## config.mk

```make
export PLATFORM = ihp-sg13g2
export DESIGN_NAME = seq_det_ctrl
export DESIGN_NICKNAME = d
export VERILOG_FILES = /design/src/rtl/seq_det_pkg.sv /design/src/rtl/seq_det_core.sv /design/src/rtl/seq_det_ctrl.sv
export SDC_FILE = /design/constraint.sdc
export NUM_CORES = 1
export LEC_CHECK = 0
export ABC_AREA = 1
export ABC_CLOCK_PERIOD_IN_PS = 1900
export BUFFER_PORTS_ARGS = -buffer_cell sg13g2_buf_4
export CAP_MARGIN = 10
export CELL_PAD_IN_SITES_DETAIL_PLACEMENT = 0
export CELL_PAD_IN_SITES_GLOBAL_PLACEMENT = 1
export CORE_UTILIZATION = 30
export DETAILED_ROUTE_END_ITERATION = 12
export PLACE_DENSITY = 0.64
export REMOVE_ABC_BUFFERS = 1
export SLEW_MARGIN = 15
export SYNTH_ARGS = -nofsm -noshare
export SYNTH_HDL_FRONTEND = slang
export SYNTH_SLANG_ARGS = --single-unit
```

## constraint.sdc

```tcl
create_clock -name clk -period 1.9 [get_ports clk]
set_input_delay 0.285 -clock clk [delete_from_list [all_inputs] [get_ports clk]]
set_output_delay 0.285 -clock clk [all_outputs]
set_load 0.03 [all_outputs]
```

## src/rtl/seq_det_pkg.sv

```systemverilog
`default_nettype none
// ============================================================================
//  Module      : seq_det_pkg
//  Description : Shared types and constants for the serial 3-bit pattern
//                detector: controller FSM encoding, pattern width and the
//                width of the detector fill counter.
//  Revision    : 1.0 - initial release
// ============================================================================
package seq_det_pkg;

   // Width of the pattern being searched for
   localparam int PAT_W  = 3;

   // Fill counter counts 0..2 bits of valid history
   localparam int FILL_W = 2;

   // Fill value at which the history holds two valid bits
   localparam logic [FILL_W-1:0] c_FILL_FULL = 2'd2;

   // Controller FSM encoding
   typedef enum logic [1:0] {
      ST_IDLE  = 2'd0,
      ST_SHIFT = 2'd1,
      ST_RESP  = 2'd2
   } state_t;

endpackage
`default_nettype wire

```

## src/rtl/seq_det_core.sv

```systemverilog
`default_nettype none
// ============================================================================
//  Module      : seq_det_core
//  Description : Serial 3-bit pattern detector. Keeps the last two fed bits
//                and a fill counter; flags a hit when the two history bits
//                plus the current bit equal the pattern.
//                Configuration macro: PATTERN_OVERLAP_EN
//                  defined   - history is kept after a hit (overlapping
//                              matches allowed)
//                  undefined - fill is cleared on a hit, so the next match
//                              needs three fresh bits
//  Revision    : 1.0 - initial release
// ============================================================================
module seq_det_core
   import seq_det_pkg::*;
(
   input  logic             clk,
   input  logic             rst,
   input  logic             bit_in,
   input  logic             bit_en,
   input  logic [PAT_W-1:0] pattern,
   input  logic             clear,
   output logic             hit
);

   logic [1:0]        r_hist;
   logic [FILL_W-1:0] r_fill;
   logic              w_full;
   logic [FILL_W-1:0] w_fill_inc;

   // A hit is only meaningful on a cycle where a bit is actually fed
   assign w_full     = (r_fill == c_FILL_FULL);
   assign hit        = bit_en && w_full && ({r_hist, bit_in} == pattern);
   assign w_fill_inc = w_full ? r_fill : (r_fill + 1'b1);

   // History shift and fill tracking; clear only forgets the fill, the stale
   // history bits are harmless because fill must reach two again
   always_ff @(posedge clk or negedge rst) begin
      if (!rst) begin
         r_hist <= '0;
         r_fill <= '0;
      end else if (clear) begin
         r_fill <= '0;
      end else if (bit_en) begin
         r_hist <= {r_hist[0], bit_in};
`ifdef PATTERN_OVERLAP_EN
         r_fill <= w_fill_inc;
`else
         r_fill <= hit ? '0 : w_fill_inc;
`endif
      end
   end

endmodule
`default_nettype wire

```

## src/rtl/seq_det_ctrl.sv

```systemverilog
`default_nettype none
// ============================================================================
//  Module      : seq_det_ctrl
//  Description : Word-level controller for the serial pattern detector.
//                Accepts a word on a valid/ready handshake, shifts it MSB
//                first into seq_det_core one bit per cycle, and returns the
//                saturating per-word match count on a second handshake.
//                Configuration macro: PATTERN_OVERLAP_EN (see seq_det_core)
//  Revision    : 1.0 - initial release
// ============================================================================
module seq_det_ctrl
   import seq_det_pkg::*;
#(
   parameter int DATA_W = 8,
   parameter int CNT_W  = 4
) (
   input  logic              clk,
   input  logic              rst,
   input  logic              in_valid,
   output logic              in_ready,
   input  logic [DATA_W-1:0] in_data,
   input  logic [PAT_W-1:0]  cfg_pattern,
   input  logic              flush,
   output logic              out_valid,
   input  logic              out_ready,
   output logic [CNT_W-1:0]  out_count,
   output logic              out_last_hit,
   output logic              busy
);

   localparam int                IDX_W      = (DATA_W > 1) ? $clog2(DATA_W) : 1;
   localparam logic [IDX_W-1:0]  c_IDX_LAST = IDX_W'(DATA_W - 1);
   localparam logic [CNT_W-1:0]  c_CNT_MAX  = {CNT_W{1'b1}};

   state_t              r_state;
   state_t              w_next_state;
   logic [DATA_W-1:0]   r_shift;
   logic [IDX_W-1:0]    r_bit_idx;
   logic [PAT_W-1:0]    r_pattern;
   logic [CNT_W-1:0]    r_count;
   logic                r_last_hit;

   logic                w_accept;
   logic                w_bit_en;
   logic                w_clear;
   logic                w_hit;
   logic                w_final_bit;

   assign w_accept    = (r_state == ST_IDLE) && in_valid;
   assign w_final_bit = (r_bit_idx == '0);
   // Flush is ignored while a word is being scanned
   assign w_clear     = flush && (r_state != ST_SHIFT);

   assign out_count    = r_count;
   assign out_last_hit = r_last_hit;

   seq_det_core u_core (
      .clk     (clk),
      .rst     (rst),
      .bit_in  (r_shift[DATA_W-1]),
      .bit_en  (w_bit_en),
      .pattern (r_pattern),
      .clear   (w_clear),
      .hit     (w_hit)
   );

   // FSM state register
   always_ff @(posedge clk or negedge rst) begin
      if (!rst) begin
         r_state <= ST_IDLE;
      end else begin
         r_state <= w_next_state;
      end
   end

   // Next-state decode and handshake outputs
   always_comb begin
      w_next_state = r_state;
      in_ready     = 1'b0;
      out_valid    = 1'b0;
      busy         = 1'b1;
      w_bit_en     = 1'b0;
      case (r_state)
         ST_IDLE: begin
            in_ready = 1'b1;
            busy     = 1'b0;
            if (in_valid) begin
               w_next_state = ST_SHIFT;
            end
         end
         ST_SHIFT: begin
            w_bit_en = 1'b1;
            if (w_final_bit) begin
               w_next_state = ST_RESP;
            end
         end
         ST_RESP: begin
            out_valid = 1'b1;
            if (out_ready) begin
               w_next_state = ST_IDLE;
            end
         end
         default: begin
            w_next_state = ST_IDLE;
         end
      endcase
   end

   // Word capture, MSB-first shifting, bit index and saturating match count
   always_ff @(posedge clk or negedge rst) begin
      if (!rst) begin
         r_shift    <= '0;
         r_bit_idx  <= '0;
         r_pattern  <= '0;
         r_count    <= '0;
         r_last_hit <= 1'b0;
      end else if (w_accept) begin
         r_shift    <= in_data;
         r_pattern  <= cfg_pattern;
         r_bit_idx  <= c_IDX_LAST;
         r_count    <= '0;
         r_last_hit <= 1'b0;
      end else if (w_bit_en) begin
         r_shift <= r_shift << 1;
         if (!w_final_bit) begin
            r_bit_idx <= r_bit_idx - 1'b1;
         end
         if (w_hit && (r_count != c_CNT_MAX)) begin
            r_count <= r_count + 1'b1;
         end
         if (w_final_bit) begin
            r_last_hit <= w_hit;
         end
      end
   end

endmodule
`default_nettype wire

```

[Word level (Yosys, flattened, before mapping)]
Index checks and enable logic that the tools add are counted.
Word-level totals
  register bits after elaboration: 25
  bits in latches: 0
  memory bits (writable): 0
  memory bits (read-only): 0
  output and inout port bits: 8
  memories kept: 0
Operators by class
  $add $sub $neg: 3
  multiply operators: 0
  div/mod/pow operators: 0
  order comparisons: 0
  eq/ne operators: 11
  shift-type cells: 0
  multiplexer cells: 23
  bitwise logic cells: 1
  reductions and logical operators: 17
Operator list (number)
  $mux W8: 2
  $mux W2: 7
  $mux W4: 3
  $reduce_and A2 Y1: 5
  $mux W3: 3
  $ne A2 B2 Y1 const B: 4
  $reduce_bool A2 Y1: 4
  $mux W1: 7
  $pmux W2 S3: 1
  $logic_and A1 B1 Y1: 5
  $add A4 B1 Y4 const B: 1
  $eq A2 B2 Y1 const B: 2
  $ne A4 B4 Y1 const B: 1
  $eq A3 B3 Y1: 1
  $logic_not A3 Y1: 1
  $ne A3 B1 Y1 const B: 1
  $reduce_and A3 Y1: 1
  $sub A3 B1 Y3 const B: 1
  $add A2 B1 Y2 const B: 1
  $eq A2 B1 Y1 const B: 1
  $logic_not A2 Y1: 1
  $ne A2 B1 Y1 const B: 1
  $not A1 Y1: 1

[Depth between registers and ports, before layout]
Gate-level depths: netlist of run 1.
  word-level depth: 8
  mapped depth: 9

[Cells and area by module]
From an unflattened synthesis of run 1, not the netlist that was laid out.
Unflattened totals
  cells, all modules: 129
  area, all modules: 2177.0 µm²
Modules (own cells, without submodules)
  seq_det_ctrl: instances 1, cells an instance 101, area an instance 1757.9 µm²
  seq_det_core: instances 1, cells an instance 28, area an instance 419.1 µm²

[Worst setup path before layout of run 1]
No wires, ideal clock.
  path kind: register to register
  start point: register r_state[1]
  end point: register r_shift[7]
  arrival: 0.784 ns
  required time: 1.778 ns
  setup slack: 0.994 ns
  stages on the path, launching flop included: 7
  period minus slack after synthesis: 0.906 ns
  cells stage by stage: dfrbpq_1 nor2_2 nand2_2 inv_2 nor2_1 inv_2 o21ai_1
On the way
  longest elaborated chain between the ends: 3
RTL lines
  from (decl): RTL line seq_det_ctrl.sv:35  | state_t r_state;
  from (signal assigned): RTL line seq_det_ctrl.sv:72  | r_state <= w_next_state;
  $eq A2 B1 Y1 / $logic_not A2 Y1 (equally long branches): RTL line seq_det_ctrl.sv:83, seq_det_ctrl.sv:49
  $mux W1 / $logic_and A1 B1 Y1 (equally long branches): RTL line seq_det_ctrl.sv:83, seq_det_ctrl.sv:49
  $reduce_bool A2 Y1 (no line) / $mux W8 (equally long branches)
  to (signal assigned): RTL line seq_det_ctrl.sv:118  | r_shift <= in_data;
  to (signal assigned): RTL line seq_det_ctrl.sv:124  | r_shift <= r_shift << 1;
  to (decl): RTL line seq_det_ctrl.sv:37  | logic [DATA_W-1:0] r_shift;
Parallel ways exist; a longest one is shown, timed or not.
A chain may end at the register's enable or synchronous reset.

[Worst setup path in the final report of run 1]
  start point: register r_state[1]
  end point: register r_shift[3]
The elaborated chain is that of the path after synthesis.

==> results of run 1 <==
==> stage by stage <==
stage / setup WS, ns / hold slack [ns]
2_1_floorplan: 0.887 / 0.269
5_1_grt: 0.725 / 0.265
3_3_place_gp: 0.851 / 0.291
4_1_cts: 0.824 / 0.259
6_report: 0.856 / 0.267
3_5_place_dp: 0.812 / 0.289
==> layout by cell type, fill, tap and decap left out <==
master	n
a22oi_1	7
nand4_1	2
nand3_1	6
inv_1	18
inv_2	2
buf_1	7
dfrbpq_1	25
inv_4	1
mux2_1	3
nor3_1	2
nor2b_1	3
buf_4	28
nor2_1	9
xor2_1	4
mux2_2	1
nor2_2	4
nand2b_1	4
nand2_2	4
o21ai_1	10
a21oi_1	4
nand2_1	22
xnor2_1	5
==> flip-flops by register name, indices dropped and copies added, names as in the netlist <==
name / count
u_core.r_fill: 2
r_bit_idx: 3
r_shift: 8
out_last_hit: 1
r_pattern: 3
out_count: 4
r_state: 2
u_core.r_hist: 2
==> critical path: stages (launching register included) <==
cell and delay (ns):
dfrbpq_1 0.22, nor2_2 0.10, nand2_2 0.06, buf_1 0.16
inv_2 0.05, buf_1 0.17, a22oi_1 0.11, o21ai_1 0.05
==> layer usage <==
metal	vias up	part of all wire (%)	GRT usage, %	wire, um
Metal5	-	0	0	0
Metal2	429	55	9.31	2070
Metal4	0	0.21	0	8
Metal1	528	-	-	-
Metal3	4	44	6.67	1670
==> logic make-up after synthesis <==
group / after synthesis / synth area share, %
AO/OA/AOI/OAI: 21 / 9.05
XOR/XNOR: 9 / 5.83
flip-flops: 25 / 54.6
multiplexers: 4 / 3.32
buffers and inverters: 20 / 6.23
AND/OR/NAND/NOR: 56 / 21.0
==> synth_stat cells (3+ instances only) <==
cell	n	share of area, %
dfrbpq_1	25	55
nand2_1	22	7.1
inv_1	15	3.6
o21ai_1	10	4.0
nor2_1	9	2.9
a22oi_1	7	3.4
nand3_1	6	2.4
xnor2_1	5	3.2
a21oi_1	4	1.6
nand2_2	4	1.9
nand2b_1	4	1.6
nor2_2	4	1.9
xor2_1	4	2.6
mux2_1	3	2.4
nor2b_1	3	1.2
==> power groups by stage <==
stage | sequential (uW) | combinational (uW) | clock (uW)
after floorplan | 1120 | 437 | 0
after global placement | 1120 | 628 | 0
after detailed placement | 1130 | 643 | 0
after CTS | 1120 | 648 | 222
after global routing | 1140 | 719 | 243
final | 1120 | 633 | 215
==> worst min-delay path by stage <==
stage              startpoint  slack [ns]           end
2_1_floorplan      r_shift[0]        0.27    r_shift[0]
3_3_place_gp       r_shift[0]        0.29    r_shift[0]
3_5_place_dp       r_shift[0]        0.29    r_shift[0]
4_1_cts            in_data[0]        0.26    r_shift[0]
5_1_grt        cfg_pattern[0]        0.26  r_pattern[0]
6_report           in_data[0]        0.27    r_shift[0]
==> area by class of cell <==
class,count,area (um2),share of cell area [%]
timing repair buffer,30,385,14.3
inverter,18,107,3.99
multi-input combinational,90,878,32.7
clock inverter,3,16.3,0.609
clock buffer,5,72.6,2.70
sequential,25,1220,45.6
==> impl_metrics.tcl, run 1 <==
set metrics [dict create \
    fill_cells 466 \
    yosys_warnings 1 \
    clock_path_buffers 2 \
    start_util_pct 31.4 \
    hold_path.class "input pin to flop" \
    min_period_ns 1.04 \
    ys_types 22 \
    design.portCount 24 \
    status "finished, final reports clean" \
    dp_hpwl_um 2940 \
    dp.cells 163 \
    drcViolationCount 0 \
    final_util_pct 37.6 \
    die_h_um 121 \
    combPwrFrac_pct 32.2 \
    antenna_left 0 \
    grt_max_degree 9 \
    gp_congestion 0.494 \
    cts_buffers 5 \
    crit_path_end "r_shift[3]" \
    p_leak_uw 0.291 \
    root_buffer "buf_4" \
    clock_power_share_pct 10.9 \
    die_w_um 121 \
    nets 186 \
    clk_pin_slew_ns 0.05 \
    final.period_utilization_pct 55.0 \
    required_ns 1.97 \
    dr.pass1.iters 4 \
    intPower_uw 1400 \
    avgSynthCellArea_um2 16.6 \
    r2r_end "r_shift[3]" \
    antenna_found_initial 0 \
    instances_no_fill 171 \
    area_growth_pct 19.7 \
    cts_tree "done" \
    grt.total_usage_pct 3.92 \
    tightest_slew_ns 0.230 \
    via_per_inst 5.62 \
    drive_gt1_share_pct 23.4 \
    routedWlPerCell_um 21.9 \
    rsz0062_at_grt "false" \
    slew_headroom_pct 90.8 \
    regToRegSetupSlack_ns 0.86 \
    synthFlopType "dfrbpq_1" \
    grt_pass1_vias 1040 \
    cts_resized 0 \
    power_density_nw_per_um2 733 \
    final_area_um2 2680 \
    fin_skew_ns 0.00201 \
    maxCapViolations 0 \
    cts.sinks 25 \
    syn_inst 135 \
    setup_viol 0 \
    sw_frac_of_total_pct 28.6 \
    total_power_uw 1970 \
    reg2reg_depth 7 \
    r2r_start "r_state[1]" \
    cts_setup_buffers 0 \
    cts_hold_buf 0 \
    taps 0 \
    critPathKind "flop to flop" \
    rows 22 \
    n_antenna_cell 0 \
    yosysSeqAreaShare_pct 54.6 \
    port_buffers 23 \
    cp-end-kind "flop" \
    vias 961 \
    ir_drop_uv 2750 \
    arrival_ns 1.11 \
    max_freq_mhz 958 \
    wirelength_um 3750 \
    p_sw_uw 562 \
    startpoint "r_state[1]" \
    p_seq_share_pct 56.9 \
    slew_viol_final 0 \
    drt_iter0_markers 26 \
    holdPathStages 3 \
    drv_fanout 0 \
    hold_violations 0 \
    grt.overflow.total 0 \
    grt_pass1_wl_um 6260 \
    start_kind "flop" \
    fp.dieArea_um2 14800 \
    ys_seq_elements 25 \
    core_area_um2 7150 \
    clk_latency_ns 0.19 \
    crit_fanout 8 \
    fin_setup_tns_ns 0 \
    htree_levels 2 \
    place_area_um2 2590 \
    netlist_area_um2 2240 \
]
(Power assumes the default switching activity.)
==> inputs of run 2 (changes only) <==
--- a/config.mk
+++ b/config.mk
@@ -5,8 +5,8 @@
 export SDC_FILE = /design/constraint.sdc
 export NUM_CORES = 1
 export LEC_CHECK = 0
-export ABC_AREA = 1
-export ABC_CLOCK_PERIOD_IN_PS = 1900
+export ABC_AREA = 0
+export ABC_CLOCK_PERIOD_IN_PS = 1000
 export BUFFER_PORTS_ARGS = -buffer_cell sg13g2_buf_4
 export CAP_MARGIN = 10
 export CELL_PAD_IN_SITES_DETAIL_PLACEMENT = 0
==> constraint.sdc (replaced) <==
create_clock -name clk -period 1 [get_ports clk]
set_input_delay 0.15 -clock clk [delete_from_list [all_inputs] [get_ports clk]]
set_output_delay 0.15 -clock clk [all_outputs]
set_load 0.03 [all_outputs]
==> impl_metrics.tcl, run 2 <==
set metrics [dict create \
    final_util_pct 39.4 \
    fin_skew_ns 0.00307 \
    cts_setup_buffers 0 \
    hold_violations 0 \
    wirelength_um 3600 \
    cts_hold_buf 0 \
    rsz0062_at_grt "false" \
    fill_cells 413 \
    synth_area_leader_cell "dfrbpq_1" \
    required_ns 1.08 \
    antenna_found_initial 0 \
    start_util_pct 32.0 \
    synthFlopType "dfrbpq_1" \
    ys_types 27 \
    power_density_nw_per_um2 1410 \
    routedWlPerCell_um 23.4 \
    drt_iter0_markers 30 \
    clk_latency_ns 0.19 \
    clock_path_buffers 2 \
    hold_ws_ns 0.123 \
    grt_pass1_wl_um 5980 \
    slew_viol_final 0 \
    regToRegSetupSlack_ns 0.07 \
    core_area_um2 6670 \
    setup_ws_ns 0.0710 \
    cts_tree "done" \
    final.period_utilization_pct 92.9 \
    maxCapViolations 0 \
    taps 0 \
    dr.pass1.iters 4 \
    start_kind "flop" \
    fin_setup_tns_ns 0 \
    yosysMostFrequentCell "dfrbpq_1" \
    port_buffers 23 \
    drive_gt1_share_pct 26.0 \
    final_area_um2 2630 \
    critPathKind "flop to flop" \
    n_antenna_cell 0 \
    design.portCount 24 \
    yosys_warnings 1 \
    largest_reg_flops 8 \
    setup_viol 0 \
    min_period_ns 0.929 \
    status "finished, final reports clean" \
    grt_pass1_vias 1005 \
    syn_inst 116 \
    gp_congestion 0.483 \
    tightest_slew_ns 0.241 \
    p_leak_uw 0.268 \
    layout_commonest_cell "buf_4" \
    vias 909 \
    die_w_um 119 \
    root_buffer "buf_4" \
    hold_path.class "input pin to flop" \
    dp_slack_ns 0.0410 \
    cp-end-kind "flop" \
    die_h_um 119 \
    synthTopCellsByArea "dfrbpq_1, o21ai_1, mux2_1, a22oi_1, inv_1" \
    synth_common_cells "dfrbpq_1, o21ai_1, inv_1, a22oi_1, nand2_1" \
    grt.overflow.total 0 \
    netlist_area_um2 2130 \
    avgSynthCellArea_um2 18.4 \
    fp.dieArea_um2 14200 \
    cts_buffers 5 \
    crit_fanout 7 \
    drv_fanout 0 \
    nets 169 \
    cts_resized 0 \
    arrival_ns 1.01 \
    ir_drop_uv 5670 \
    dp_hpwl_um 2840 \
    max_freq_mhz 1080 \
    antenna_left 0 \
    synth_top_area_share_pct 57.4 \
    htree_levels 2 \
    rows 21 \
    place_area_um2 2520 \
    most-common-layout-cells "buf_4, dfrbpq_1, inv_1" \
    area_growth_pct 23.1 \
    yosysSeqAreaShare_pct 57.4 \
    via_per_inst 5.90 \
    grt.total_usage_pct 3.81 \
    grt_max_degree 9 \
    ys_seq_elements 25 \
    slew_headroom_pct 90.4 \
    cts.sinks 25 \
    regMostFlops "r_shift" \
    clk_pin_slew_ns 0.05 \
    drcViolationCount 0 \
]
-- run 2: final timing paths --
path	start	endpoint	cells after the start
setup / recovery	u_core.r_hist[0]	out_count[2]	4
hold / removal	in_valid	out_count[0]	2
min in group asynchronous	rst	r_shift[0]	1
max in group asynchronous	rst	out_count[3]	2
setup reg to reg	u_core.r_hist[0]	out_count[2]	4
hold reg to reg	r_shift[0]	r_shift[0]	2
-- run 2: kinds of logic after synthesis --
group,after synthesis,synth area share [%]
xor+xnor,3,2.04
mux,6,5.19
simple gates,36,16.2
buf+inv,16,5.36
flops,25,57.4
compound gates,30,13.8
-- run 2: through the flow --
stage               instances  power (uW)
detailed placement        146        3310
global placement          146        3290
floorplan                 112        2820
finish                    154        3700
CTS                       154        3720
global route              154        3920
-- run 2: layout make-up --
cell class / instances / area, um2 / share of cell area, %
clock inverter: 3 / 16.3 / 0.622
multi-input combinational: 75 / 800 / 30.5
clock buffer: 5 / 72.6 / 2.76
timing repair buffer: 34 / 448 / 17.1
sequential: 25 / 1220 / 46.6
inverter: 12 / 65.3 / 2.49
-- run 2: layer usage --
layer | vias up | routed length [um] | GRT usage (%)
Metal5 | - | 0 | 0
Metal4 | 0 | 36 | 0
Metal3 | 10 | 1720 | 6.68
Metal2 | 403 | 1850 | 8.79
Metal1 | 496 | - | -
-- run 2: power by group --
group | total, uW | switching, uW | internal, uW
Sequential | 2120 | 197 | 1920
Clock | 406 | 212 | 194
Combinational | 1180 | 602 | 575
Total | 3700 | 1010 | 2690
-- run 2: worst max-delay path, cell delays in order (launching register included) --
cell	delay [ns]
dfrbpq_1	0.20
xor2_1	0.11
nor3_2	0.21
nand3_1	0.14
mux2_1	0.15
==> inputs of run 3 (changes only) <==
--- a/config.mk
+++ b/config.mk
@@ -6,9 +6,9 @@
 export NUM_CORES = 1
 export LEC_CHECK = 0
 export ABC_AREA = 0
-export ABC_CLOCK_PERIOD_IN_PS = 1000
+export ABC_CLOCK_PERIOD_IN_PS = 900
 export BUFFER_PORTS_ARGS = -buffer_cell sg13g2_buf_4
-export CAP_MARGIN = 10
+export CAP_MARGIN = 5
 export CELL_PAD_IN_SITES_DETAIL_PLACEMENT = 0
 export CELL_PAD_IN_SITES_GLOBAL_PLACEMENT = 1
 export CORE_UTILIZATION = 30
==> constraint.sdc (replaced) <==
create_clock -name clk -period 0.9 [get_ports clk]
set_input_delay 0.135 -clock clk [delete_from_list [all_inputs] [get_ports clk]]
set_output_delay 0.135 -clock clk [all_outputs]
set_load 0.03 [all_outputs]
==> impl_metrics.tcl, run 3 (same netlist as run 2, synthesis figures left out) <==
set metrics [dict create \
    grt_pass1_vias 1033 \
    hold_path.class "input pin to flop" \
    drcViolationCount 0 \
    slew_headroom_pct 92.2 \
    dr.pass1.iters 4 \
    via_per_inst 5.86 \
    dp.cells 155 \
    reg2reg_depth 4 \
    regToRegSetupSlack_ns 0.007 \
    power_density_nw_per_um2 1560 \
    min_to "out_count[0]" \
    area_growth_pct 30.4 \
    r2r_start "r_shift[7]" \
    final.period_utilization_pct 99.3 \
    ir_drop_uv 11000 \
    arrival_ns 0.97 \
    design.portCount 24 \
    seqCellArea_um2 1230 \
    cts.sinks 25 \
    cts_buffers 5 \
    p_leak_uw 0.259 \
    min_period_ns 0.893 \
    wirelength_um 3880 \
    cts_tree "done" \
    total_power_uw 4350 \
    root_buffer "buf_4" \
    clk_pin_slew_ns 0.05 \
    largest_reg_flops 8 \
    required_ns 0.98 \
    htree_levels 2 \
    start_util_pct 32.0 \
    start_kind "flop" \
    vias 973 \
    die_h_um 119 \
    dp_hpwl_um 3010 \
    rsz0062_at_grt "true" \
    routedWlPerCell_um 23.4 \
    fill_cells 423 \
    die_w_um 119 \
    crit_fanout 7 \
    nets 181 \
    grt_max_degree 9 \
    cts_hold_buf 0 \
    fin_skew_ns 0.00361 \
    port_buffers 23 \
    grt.total_usage_pct 4.04 \
    instances_no_fill 166 \
    multiInputGateArea_um2 806 \
    r2r_end "out_count[2]" \
    rows 21 \
    drive_gt1_share_pct 31.9 \
    layout_commonest_cell "buf_4" \
    status "finished, final reports clean" \
    fp.dieArea_um2 14200 \
    cp-end-kind "flop" \
    regMostFlops "r_shift" \
    taps 0 \
    clock_path_buffers 2 \
    tightest_slew_ns 0.195 \
    clk_latency_ns 0.19 \
    drv_fanout 0 \
    critPathKind "flop to flop" \
    grt_pass1_wl_um 6360 \
    antenna_found_initial 0 \
    hold_violations 0 \
    hp-start "in_valid" \
    holdPathStages 2 \
    drt_iter0_markers 45 \
    setup_viol 0 \
    slew_viol_final 0 \
    antenna_left 0 \
    grt.overflow.total 0 \
    most-common-layout-cells "buf_4, dfrbpq_1, inv_1, o21ai_1, buf_1" \
    n_antenna_cell 0 \
    gp_congestion 0.481 \
    max_freq_mhz 1120 \
    maxCapViolations 0 \
    core_area_um2 6670 \
]
## run 3: cell type report
type / instances / area share (%)
clock inverters: 3 / 0.587
clock buffers: 5 / 2.61
flip-flops and latches: 25 / 44.3
repair buffers: 46 / 21.1
inverters: 12 / 2.41
multi-input cells: 75 / 29.0
## run 3: timing repair
action / 4_1_cts / 5_1_grt
endpoints found under the setup margin: 10 / 21
gates resized for setup: 4 / 15
pin swaps: 3 / 12
setup buffers: 2 / 1
## run 3: how the worst max path moves through the flow
stage,cells past startpoint,slack [ns],startpoint,endpoint
2_1_floorplan,4,-0.10,r_state[0],out_count[2]
3_3_place_gp,4,0.008,r_state[1],r_shift[1]
3_5_place_dp,4,-0.02,r_state[1],r_shift[1]
4_1_cts,5,-0.004,r_state[1],busy
5_1_grt,4,-0.05,r_shift[7],out_count[2]
6_report,4,0.007,r_shift[7],out_count[2]
## run 3: power breakdown
part	switching [uW]	internal, uW	total, uW
combinational	780	789	1570
sequential	178	2150	2330
clock	238	215	454
total	1200	3150	4350
## run 3: stage by stage
| stage | worst slack [ns] | cell area, um2 | hold slack, ns | setup TNS [ns] | util, % |
|---|---|---|---|---|---|
| 2_1_floorplan | -0.101 | 2080 | 0.217 | -0.733 | - |
| 3_3_place_gp | 0.00843 | 2590 | 0.287 | 0 | 38.9 |
| 3_5_place_dp | -0.0239 | 2590 | 0.291 | -0.0473 | 38.9 |
| 4_1_cts | -0.00368 | 2710 | 0.105 | -0.00678 | 40.6 |
| 5_1_grt | -0.0540 | 2780 | 0.110 | -0.300 | 41.7 |
| 6_report | 0.00654 | 2780 | 0.115 | 0 | 41.7 |
## run 3: worst max-delay path, cell delays in order (launching register included)
cell,delay [ns]
dfrbpq_2,0.19
xor2_1,0.11
nor3_2,0.19
nand3_1,0.13
mux2_1,0.15
## run 3: metal layers
metal	wire [um]	track usage (%)	share of wire [%]	vias to the layer above
Metal5	0	0	0	-
Metal4	45	0	1.2	0
Metal3	1750	6.56	45	16
Metal2	2080	9.99	54	435
Metal1	-	-	-	522
